--- src/rtl/chunk_pkg.sv ---
// Helpers shared by the block splitter and the dechunker: word-count
// derivation and the legality check for an (L, M) width pair.
package chunk_pkg;

    // Number of M-bit words that make up one L-bit block.
    function automatic int nr(input int l, input int m);
        return l / m;
    endfunction

    // An (L, M) pair is legal when the block is a whole number of words.
    function automatic bit params_ok(input int l, input int m);
        return (m > 0) && (m <= l) && ((l % m) == 0);
    endfunction

endpackage

--- src/rtl/dechunker.sv ---
// Reassembles M-bit words into L-bit blocks, MSB word first. The completed
// block is registered in q and held until the next block completes. strobe
// pulses for one cycle whenever q is updated.
module dechunker
    import chunk_pkg::*;
#(
    parameter  int L  = 128,
    parameter  int M  = 32,
    localparam int NR = nr(L, M),
    localparam int CW = $clog2(NR + 1)
) (
    input  logic          clk,
    input  logic          reset,
    input  logic [M-1:0]  data_in,
    input  logic          valid_in,
    input  logic          align,
    output logic [L-1:0]  q,
    output logic          strobe,
    output logic          busy,
    output logic [CW-1:0] count
);

    // Refuse to elaborate a width pair that does not split into whole words.
    if (!params_ok(L, M)) begin : g_bad_params
        $error("dechunker: L (%0d) must be a non-zero multiple of M (%0d)", L, M);
    end

    localparam logic [CW-1:0] LAST_CNT = CW'(NR - 1);

    logic [L-1:0]  sr;
    logic [CW-1:0] cnt;
    logic [L-1:0]  sr_next;

    // Shifting by M and OR-ing in the new word keeps every sr bit in use and
    // degenerates cleanly to "sr_next = data_in" when a block is one word.
    assign sr_next = (sr << M) | L'(data_in);

    // Shift register, word counter, block register and strobe.
    always_ff @(posedge clk) begin
        // NOTE: all state here uses non-blocking assignments so every register
        // samples the pre-edge values; blocking would create ordering races.
        if (reset) begin
            sr     <= '0;
            cnt    <= '0;
            q      <= '0;
            strobe <= 1'b0;
        end else begin
            strobe <= 1'b0;
            if (valid_in) begin
                sr <= sr_next;
                if (align) begin
                    // The word arriving with align starts a fresh block; the
                    // partial block is dropped and no strobe is issued.
                    cnt <= (NR == 1) ? '0 : CW'(1);
                end else if (cnt == LAST_CNT) begin
                    q      <= sr_next;
                    strobe <= 1'b1;
                    cnt    <= '0;
                end else begin
                    cnt <= cnt + CW'(1);
                end
            end else if (align) begin
                cnt <= '0;
            end
        end
    end

    assign count = cnt;
    assign busy  = (cnt != '0);

    // Simulation sanity: a strobe always follows an accepted word, and the
    // counter never leaves its legal range.
    a_strobe_after_valid : assert property (
        @(posedge clk) disable iff (reset) strobe |-> $past(valid_in));

    a_cnt_in_range : assert property (
        @(posedge clk) disable iff (reset) cnt <= LAST_CNT);

endmodule

--- config.mk ---
export PLATFORM = asap7
export DESIGN_NAME = dechunker
export DESIGN_NICKNAME = d
export VERILOG_FILES = /design/src/rtl/chunk_pkg.sv /design/src/rtl/dechunker.sv
export SDC_FILE = /design/constraint.sdc
export NUM_CORES = 1
export LEC_CHECK = 0
export BUFFER_PORTS_ARGS = -buffer_cell BUFx2_ASAP7_75t_R
export CAP_MARGIN = 20
export CORE_ASPECT_RATIO = 1.25
export CORE_UTILIZATION = 55
export CORNER = TC
export CTS_BUF_LIST = BUFx4_ASAP7_75t_R
export DETAILED_ROUTE_END_ITERATION = 8
export GPL_TIMING_DRIVEN = 1
export PLACE_DENSITY_LB_ADDON = 0.12
export RECOVER_POWER = 25
export REMOVE_ABC_BUFFERS = 1
export SLEW_MARGIN = 10
export SYNTH_ARGS = -nofsm -noshare
export SYNTH_HDL_FRONTEND = slang
export SYNTH_SLANG_ARGS = --single-unit
--- constraint.sdc ---
# times in ps, capacitances in fF
create_clock -name clk -period 510 [get_ports clk]
set_clock_uncertainty 20 [all_clocks]
set_input_delay 25.5 -clock clk [delete_from_list [all_inputs] [get_ports clk]]
set_output_delay 25.5 -clock clk [all_outputs]
set_load 5 [all_outputs]
=== Word-level counts from Yosys, hierarchy flattened ===
Index checks and enable logic that the tools add are counted.

* Bits in registers: 228
* Input port bits: 36
* Word-level logic and storage cells: 18

* Add/sub/neg operators: 1
* Eq/ne operators: 1
* Multiplexer cells: 5
* Bitwise operators: 3
* Reductions and logical operators: 4

{| class="wikitable"
|+ Operators by type and width
! cell !! count
|-
| 128-bit by 32-bit OR with 128-bit output || 1
|-
| 3-bit two-way mux || 4
|-
| 3-bit by 1-bit adder with 3-bit output, second input constant || 1
|-
| 3-bit by 2-bit == test with 1-bit output, second input constant || 1
|-
| 3-bit AND reduction || 1
|-
| 3-bit nonzero test || 1
|-
| 3-bit OR reduction || 1
|-
| 1-bit NOT || 2
|-
| 2-bit nonzero test || 1
|-
| 1-bit two-way mux || 1
|}

=== Longest topological paths before layout ===
Gate-level depths: netlist of run 1.

* Depth in word-level cells: 4
* Mapped depth: 5
* Gate-level depth less buffers: 3

=== Worst setup path before layout of run 1 ===
Ideal clock, no wire load.

* Path type: flip-flop to flip-flop
* Start: register cnt[2], in the netlist count[2]
* End: register q[88]
* Library setup time: 20.6 ps
* Data arrival time: 210.8 ps
* Required time: 469.4 ps
* Slack: 258.6 ps
* Cell stages (with the launch flop): 6
* Path buffers: 2
* Period minus slack after synthesis: 251.4 ps
* Cell sequence: DFFHQNx1 INVx2 OR5x1 BUFx3 BUFx3 AOI221x1

* Cells in the longest elaborated chain, start to end: 2

{| class="wikitable"
|+ Ends and longest elaborated chain
! item !! RTL line !! text
|-
| from (decl) || dechunker.sv:31 || <nowiki>logic [CW-1:0] cnt;</nowiki>
|-
| from (signal assigned) || dechunker.sv:54 || <nowiki>cnt <= (NR == 1) ? '0 : CW'(1);</nowiki>
|-
| from (signal assigned) || dechunker.sv:60 || <nowiki>cnt <= cnt + CW'(1);</nowiki>
|-
| 3-bit by 2-bit == test with 1-bit output || dechunker.sv:55 || <nowiki>end else if (cnt == LAST_CNT) begin</nowiki>
|-
| 3-bit AND reduction (no line) || n/a ||
|-
| to (signal assigned) || dechunker.sv:56 || <nowiki>q <= sr_next;</nowiki>
|-
| to (decl) || dechunker.sv:17 || <nowiki>output logic [L-1:0] q,</nowiki>
|}

Every way passes these cells.
A chain may end at the register's enable or synchronous reset.

=== Worst setup path in the final report of run 1 ===
* Start: input valid_in
* End: register sr[21]

{| class="wikitable"
|+ RTL lines
! item !! RTL line !! text
|-
| from (decl) || dechunker.sv:15 || <nowiki>input logic valid_in,</nowiki>
|-
| to (signal assigned) || dechunker.sv:50 || <nowiki>sr <= sr_next;</nowiki>
|-
| to (decl) || dechunker.sv:30 || <nowiki>logic [L-1:0] sr;</nowiki>
|}

No word-level cell between the ends.

==> impl_metrics.ini, run 1 <==
[route]
vias = 9962
wl_m4_um = 251
drtIter0Drc = 223
drt_wl_total_um = 2783
drc = 0
wl_per_cell_um = 1.986
vias_per_cell = 7.111
detailedRoute.firstPassIterationCount = 3
drt-m2-wl_um = 1040
wl_m3_um = 1351
antenna_left = 0

[sta]
finalSetupTns_ps = 0
final-setup-viol-count = 0
hold_slack_ps = 5.638
worstMarginPinSlew_ps = 554.8
fin_crit_sh_pct = 73.41
fmax_mhz = 2671
slew-limit-headroom_pct = -73.36
rsz0062_at_grt = no
report.final.slew_viol_count = 131
hold_violations = 0
min_period_ps = 374.4

[floorplanning]
die_x_um = 16.34
die_h_um = 19.93
start_util_pct = 55.45
core_area_um2 = 255.0
die_area_um2 = 325.6
std_cell_rows = 66
io_pins = 169

[cells_and_area]
layout_commonest_cell = BUFx2
area_growth_pct = 18.20
layout.nets = 1284
drive_gt1_share_pct = 37.98
utilization_pct = 65.55
n_antenna_cell = 0
final_cell_mix = BUFx2, DFFHQNx1, INVx1

[logic_synthesis]
syn_area_per_cell_um2 = 0.1428
ys_ff_latch = 228
synth_fa_ha_area_share_pct = 0
synth_compound_area_share_pct = 26.60
syn-instance-count = 990
synth-simple-area-share_pct = 14.43
synth_xor_area_share_pct = 0
syn_area_um2 = 141.4
synth_warnings = 1
synth_comb_area_leader = compound AO/OA/AOI/OAI gates
seq_area_frac_synth_pct = 47.02
synth_cell_type_count = 15

[clocking]
numCtsBuffers = 39
clock_latency_ps = 91
cts_max_level = 2
clock_path_buffers = 3
cts-root-buf = BUFx4
cts_tree = built
clk_pin_slew_ps = 17
clock_sinks = 228
postCtsSetupBuffers = 0
post_cts_resized = 0

[global_routing]
globalRouteOverflowTotal = 0
grt_pass1_wl_um = 4497
grt_max_degree = 131
grt_pass1_vias = 9639
grtUsageTotal_pct = 10.34

[place]
place.detailed.hpwl_um = 1493
place_congestion = 0.5442
port_buffers = 168

[critical_path]
path_max_fanout = 130
worstPathRequired_ps = 566
cp.arrival_ps = 431
critPathCaptureType = flop
worst_setup_path_start_kind = input pin
path_class = in -> reg

[run]
cap_violations = 1

[run_status]
violations = max-capacitance violations, max-slew violations
status = finished with violations

[hold_path]
hold_path.class = in -> reg

[pwr]
ir_worst_vdd_v = 0.002020
p_leak_uw = 0.1385
power_density_nw_per_um2 = 6354
finalPower_uw = 1062
==> critical path: stages <==
cell	delay (ps)
BUFx2	22
INVx4	9
BUFx2	236
OA211x2	86
BUFx2	22
==> power by group <==
part	switching, uW	leakage (uW)	internal [uW]
logic	53.4	0.0806	60.3
registers	12.2	0.0507	546
clock network	183	0.00725	206
total	249	0.139	813
==> timing repair <==
action | 4_1_cts | 5_1_grt
endpoints found under the setup margin | 0 | 0
hold endpoints to repair | 76 | 0
hold buffers | 138 | 0
==> state kept, by name, indices dropped and copies added, names as in the netlist <==
name	flops
q	128
sr	96
strobe	1
count	3
==> per-layer routing <==
metal,up-vias,part of all wire [%],global-route usage [%]
M4,142,9.0,3.172
M2,5370,37,22.45
M3,531,49,21.47
M7,-,0,0
M5,0,5.0,3.212
M6,0,0,0
M1,3919,-,-
==> synthesized netlist by cell type (all sizes together) <==
library cell | instances | area share (%)
OA211 | 96 | 7.9
INV | 200 | 6.2
DFFHQN | 228 | 47
NAND2 | 96 | 5.9
NOR2 | 2 | 0.12
AOI21 | 1 | 0.082
BUF | 102 | 5.7
AOI221 | 128 | 18
OR5 | 1 | 0.082
AO21 | 2 | 0.12
OR3 | 2 | 0.12
AND3 | 132 | 8.2
==> area by class of cell <==
type	instances	area, um^2
fillers	1327	87.86
flip-flops and latches	228	66.51
multi-input cells	460	58.03
repair buffers	319	23.68
inverters	200	8.850
clock buffers	59	6.022
well taps	132	3.849
clock inverters	3	0.2041
==> per-stage QoR <==
stage	cells	instance area, um^2	setup slack [ps]
final	1401	167.1	135.6
after global routing	1401	167.1	127.9
after CTS	1401	167.2	131.3
after detailed placement	1201	150.9	209.4
after global placement	1201	150.9	215.9
after floorplan	888	133.3	-497.2
==> cells by family (layout without fill, tap and decap cells) <==
group                  after synthesis  in the layout
flip-flops                         228            228
AO/OA/AOI/OAI                      227            227
AND/OR/NAND/NOR                    233            233
buffers and inverters              302            581
==> path summary, 6_finish.rpt <==
kind,startpoint,end,slack (ps),depth (start not counted)
setup / recovery,valid_in,sr[21]$_SDFFE_PP0P_,136,5
hold / removal,reset,q[37]$_SDFFE_PP0P_,6,5
setup reg to reg,count[2]$_SDFFE_PP0P_,q[58]$_SDFFE_PP0P_,185,4
hold reg to reg,q[89]$_SDFFE_PP0P_,q[89]$_SDFFE_PP0P_,41,1
(Power assumes the default switching activity.)
==> run 2, diff against run 1 <==
Clock period 510 ps to 355 ps, I/O delays scaled along.
==> impl_metrics.ini, run 2 (synthesis results as in run 1) <==
[critical_path]
path_class = reg -> out
worst_setup_path_start_kind = flop
cp.arrival_ps = 276
path_cells = BUFx10 > AND3x1 > INVx1 > BUFx2
critPathCaptureType = primary output
worstPathRequired_ps = 317
crit_path_max_incr_delay_ps = 67
path_max_fanout = 129
reg2reg_slack_ps = 58
slowest_stage = DFFHQNx3
worst_r2r_endpoint = q[21]$_SDFFE_PP0P_
ff2ff_path_depth = 4
worstPathBufferInverterCount = 3
rr_startpoint = count[0]$_SDFFE_PP0P_
path_delay_family = buffers and inverters

[pwr]
p_clk_share_pct = 36.8
intPower_uw = 1167
power_density_nw_per_um2 = 9036
finalPower_uw = 1527
total_switching_power_uw = 359.5
swShare_pct = 23.54
combPwrFrac_pct = 10.7
ir_worst_vdd_v = 0.002746
p_leak_uw = 0.1409
seqPwrFrac_pct = 52.5

[place]
place_congestion = 0.5370
place.detailed.hpwl_um = 1493
pre_cts_ws_ps = 87.77
place_inst = 1202
port_buffers = 168
place_area_um2 = 151.4

[sta]
final.setup.worst_slack_ps = 41.38
final-setup-viol-count = 0
fmax_mhz = 3189
fin_crit_sh_pct = 88.34
hold_violations = 0
hold_slack_ps = 2.120
min_period_ps = 313.6
worstMarginPinSlew_ps = 289.1
slew-limit-headroom_pct = 9.641
report.final.slew_viol_count = 0
rsz0062_at_grt = no

[global_routing]
globalRouteOverflowTotal = 0
grt_pass1_vias = 9723
grt_pass1_wl_um = 4483
grtUsageTotal_pct = 10.26
grt_max_degree = 131

[cells_and_area]
layout_commonest_cell = BUFx2
final_cell_mix = BUFx2, DFFHQNx1, INVx1
layout.nets = 1300
fillers = 1379
fin_area_um2 = 169.0
drive_gt1_share_pct = 38.82
largest_register_ffs = 128
instances_no_fill = 1420
area_growth_pct = 19.48
n_antenna_cell = 0
largest-register = q

[floorplanning]
die_area_um2 = 325.6
std_cell_rows = 66
start_util_pct = 55.45
die_h_um = 19.93
core_area_um2 = 255.0
die_x_um = 16.34
io_pins = 169

[clocking]
clock_latency_ps = 91
postCtsSetupBuffers = 0
cts_max_level = 2
clock_sinks = 228
cts_tree = built
clock_path_buffers = 3
numCtsBuffers = 38
cts-root-buf = BUFx4
clk_pin_slew_ps = 19

[route]
drt-m2-wl_um = 1095
drt_wl_total_um = 2785
highest_layer = M5
wl_m4_um = 226
vias_per_cell = 7.115
wl_per_cell_um = 1.961
drc = 0
detailedRoute.firstPassIterationCount = 4
vias = 10103
drtIter0Drc = 179
antenna_left = 0
wl_m3_um = 1325

[hold_path]
worstHoldStart = valid_in
min_to = sr[47]$_SDFFE_PP0P_
hold_depth = 3
hold_path.class = in -> reg

[run_status]
status = finished clean

[run]
cap_violations = 0
==> run 2: cell types whose count changed in the layout (fill, tap and decap cells not counted), sizes merged <==
cell / previous run / this run
INV: 203 / 205
BUF: 378 / 395
==> run 2: how the worst max path moves through the flow <==
stage	startpoint	endpoint	slack (ps)	cells after the start
finish	count[2]$_SDFFE_PP0P_	busy	41	4
floorplan	count[2]$_SDFFE_PP0P_	q[0]$_SDFFE_PP0P_	-652	3
global placement	count[2]$_SDFFE_PP0P_	busy	86	4
global route	count[2]$_SDFFE_PP0P_	busy	6	4
detailed placement	count[2]$_SDFFE_PP0P_	busy	88	4
CTS	count[2]$_SDFFE_PP0P_	busy	1	4
==> run 2: layout make-up <==
cell class	count	area (um^2)	area share (%)
Timing Repair Buffer	336	25.41	15.04
Inverter	200	8.835	5.230
Clock inverter	5	0.2916	0.1726
Clock buffer	59	6.022	3.564
Multi-Input combinational cell	460	58.03	34.35
Sequential cell	228	66.51	39.37
Tap cell	132	3.849	2.278
==> run 2: through the flow <==
step / TNS, ps / util (%)
3_3_place_gp: 0 / 59.39
6_report: 0 / 66.26
2_1_floorplan: -84578 / -
4_1_cts: 0 / 66.28
5_1_grt: 0 / 66.26
3_5_place_dp: 0 / 59.39
==> run 2: metal layers <==
| layer | vias to the layer above | global-route usage [%] |
|---|---|---|
| M3 | 508 | 20.57 |
| M2 | 5502 | 23.20 |
| M4 | 139 | 2.990 |
| M5 | 0 | 3.312 |
| M6 | 0 | 0 |
| M1 | 3954 | - |
| M7 | - | 0 |
==> run 2: worst reg2reg max path: stages, from the launching register on <==
cell,delay (ps)
DFFHQNx1,65
INVx1,28
AND3x1,39
BUFx10,45
AOI221x1,88
==> run 2: power groups by stage <==
stage                     clock network, uW  logic (uW)  registers (uW)
after floorplan                           0         105             828
after global placement                    0         131             829
after detailed placement                  0         132             830
after CTS                               565         162             802
final                                   562         163             802
after global routing                    594         171             802
==> run 2: what timing repair did <==
action                     CTS  global route
hold buffers               154             0
hold endpoints to repair   117             0
setup endpoints to repair    1             1
gates resized for setup      1             1
gates cloned                 0             0
==> run 3, diff against run 2 <==
Settings changed: BUFFER_PORTS_ARGS -buffer_cell BUFx2_ASAP7_75t_R to -buffer_cell BUFx3_ASAP7_75t_R.
==> impl_metrics.ini, run 3 (synthesis results as in run 1) <==
[global_routing]
grt_pass1_wl_um = 4461
globalRouteOverflowTotal = 0
grtUsageTotal_pct = 10.26
grt_max_degree = 131
grt_pass1_vias = 9685

[pwr]
seqPwrFrac_pct = 53.2
combPwrFrac_pct = 11.2
p_clk_share_pct = 35.6
total_switching_power_uw = 355.7
p_leak_uw = 0.1501
finalPower_uw = 1508
swShare_pct = 23.58
power_density_nw_per_um2 = 8825
ir_worst_vdd_v = 0.002891
intPower_uw = 1153

[clocking]
postCtsSetupBuffers = 0
clock_path_buffers = 3
numCtsBuffers = 39
cts-root-buf = BUFx4
clk_pin_slew_ps = 18
cts_max_level = 2
clock_latency_ps = 91
clock_sinks = 228
cts_tree = built

[floorplanning]
core_area_um2 = 255.0
die_area_um2 = 325.6
std_cell_rows = 66
start_util_pct = 55.45
die_h_um = 19.93
io_pins = 169
die_x_um = 16.34

[place]
place_area_um2 = 153.7
place.detailed.hpwl_um = 1473
place_congestion = 0.5370
port_buffers = 168

[route]
vias = 10038
wl_per_cell_um = 1.956
drt_wl_total_um = 2776
antenna_left = 0
drtIter0Drc = 222
drc = 0
vias_per_cell = 7.074
detailedRoute.firstPassIterationCount = 4

[cells_and_area]
n_antenna_cell = 0
layout.nets = 1305
fin_area_um2 = 170.9
register_area_um2 = 66.51
largest-register = q
area_growth_pct = 20.87
largest_register_ffs = 128
utilization_pct = 67.03
drive_gt1_share_pct = 38.77
fillers = 1290
final_cell_mix = DFFHQNx1, INVx1, BUFx3
multiInputGateArea_um2 = 58.03
layout_commonest_cell = DFFHQNx1

[run_status]
violations = max-capacitance violations, max-slew violations
status = finished with violations

[critical_path]
ff2ff_path_depth = 4
cp.arrival_ps = 397
critPathCaptureType = flop
path_class = in -> reg
worst_setup_path_start_kind = input pin
worstPathRequired_ps = 410
path_max_fanout = 130

[sta]
final-setup-viol-count = 0
hold_slack_ps = 1.607
fin_crit_sh_pct = 96.34
rsz0062_at_grt = no
hold_violations = 0
report.final.slew_viol_count = 262
min_period_ps = 342.0
worstMarginPinSlew_ps = 485.9
slew-limit-headroom_pct = -51.85
fmax_mhz = 2924

[hold_path]
hold_path.class = in -> reg
hold_depth = 7

[run]
cap_violations = 2
## run 3: changes by cell type in the layout (fill, tap and decap cells not counted)
cell / before / now
BUFx10: 4 / 1
BUFx3: 5 / 169
BUFx6f: 4 / 6
INVx2: 6 / 5
BUFx4: 60 / 56
BUFx2: 322 / 163
## run 3: final timing paths
| kind | startpoint | to | slack (ps) |
|---|---|---|---|
| max | valid_in | sr[2]$_SDFFE_PP0P_ | 13 |
| min | data_in[5] | q[5]$_SDFFE_PP0P_ | 2 |
| max reg2reg | count[0]$_SDFFE_PP0P_ | q[33]$_SDFFE_PP0P_ | 67 |
| min reg2reg | q[123]$_SDFFE_PP0P_ | q[123]$_SDFFE_PP0P_ | 41 |
## run 3: what timing repair did
item,in CTS,in global routing
endpoints found under the setup margin,1,1
hold buffers,157,3
resized for setup,1,1
endpoints found under the hold margin,95,5
## run 3: power by group through the flow
stage          combinational (uW)  sequential, uW  clock [uW]
6_report                      168             803         537
3_5_place_dp                  135             830           0
4_1_cts                       165             803         540
3_3_place_gp                  134             829           0
2_1_floorplan                 105             828           0
5_1_grt                       177             803         567
## run 3: layout make-up
type | count | area share, %
Sequential cell | 228 | 38.92
Multi-Input combinational cell | 460 | 33.95
Timing Repair Buffer | 340 | 16.29
Inverter | 200 | 5.169
Clock buffer | 55 | 3.284
Tap cell | 132 | 2.252
Clock inverter | 4 | 0.1365
## run 3: metrics by stage
| stage | worst slack, ps | instances | TNS, ps |
|---|---|---|---|
| 6_report | 12.99 | 1419 | 0 |
| 5_1_grt | 4.606 | 1419 | 0 |
| 3_3_place_gp | 89.14 | 1200 | 0 |
| 3_5_place_dp | 90.09 | 1200 | 0 |
| 4_1_cts | 4.055 | 1416 | 0 |
| 2_1_floorplan | -652.2 | 888 | -84578 |
## run 3: critical path, cell delays in order
cell     delay [ps]
BUFx2            16
BUFx2            26
INVx4            10
BUFx3           127
OA211x2          80
BUFx2            21
## run 3: layer usage
layer	global-route usage (%)	vias to the layer above	routed length [um]
M6	0	0	0
M7	0	-	0
M2	22.39	5458	1050
M1	-	3958	-
M4	2.990	140	228
M5	2.972	0	123
M3	21.48	482	1373
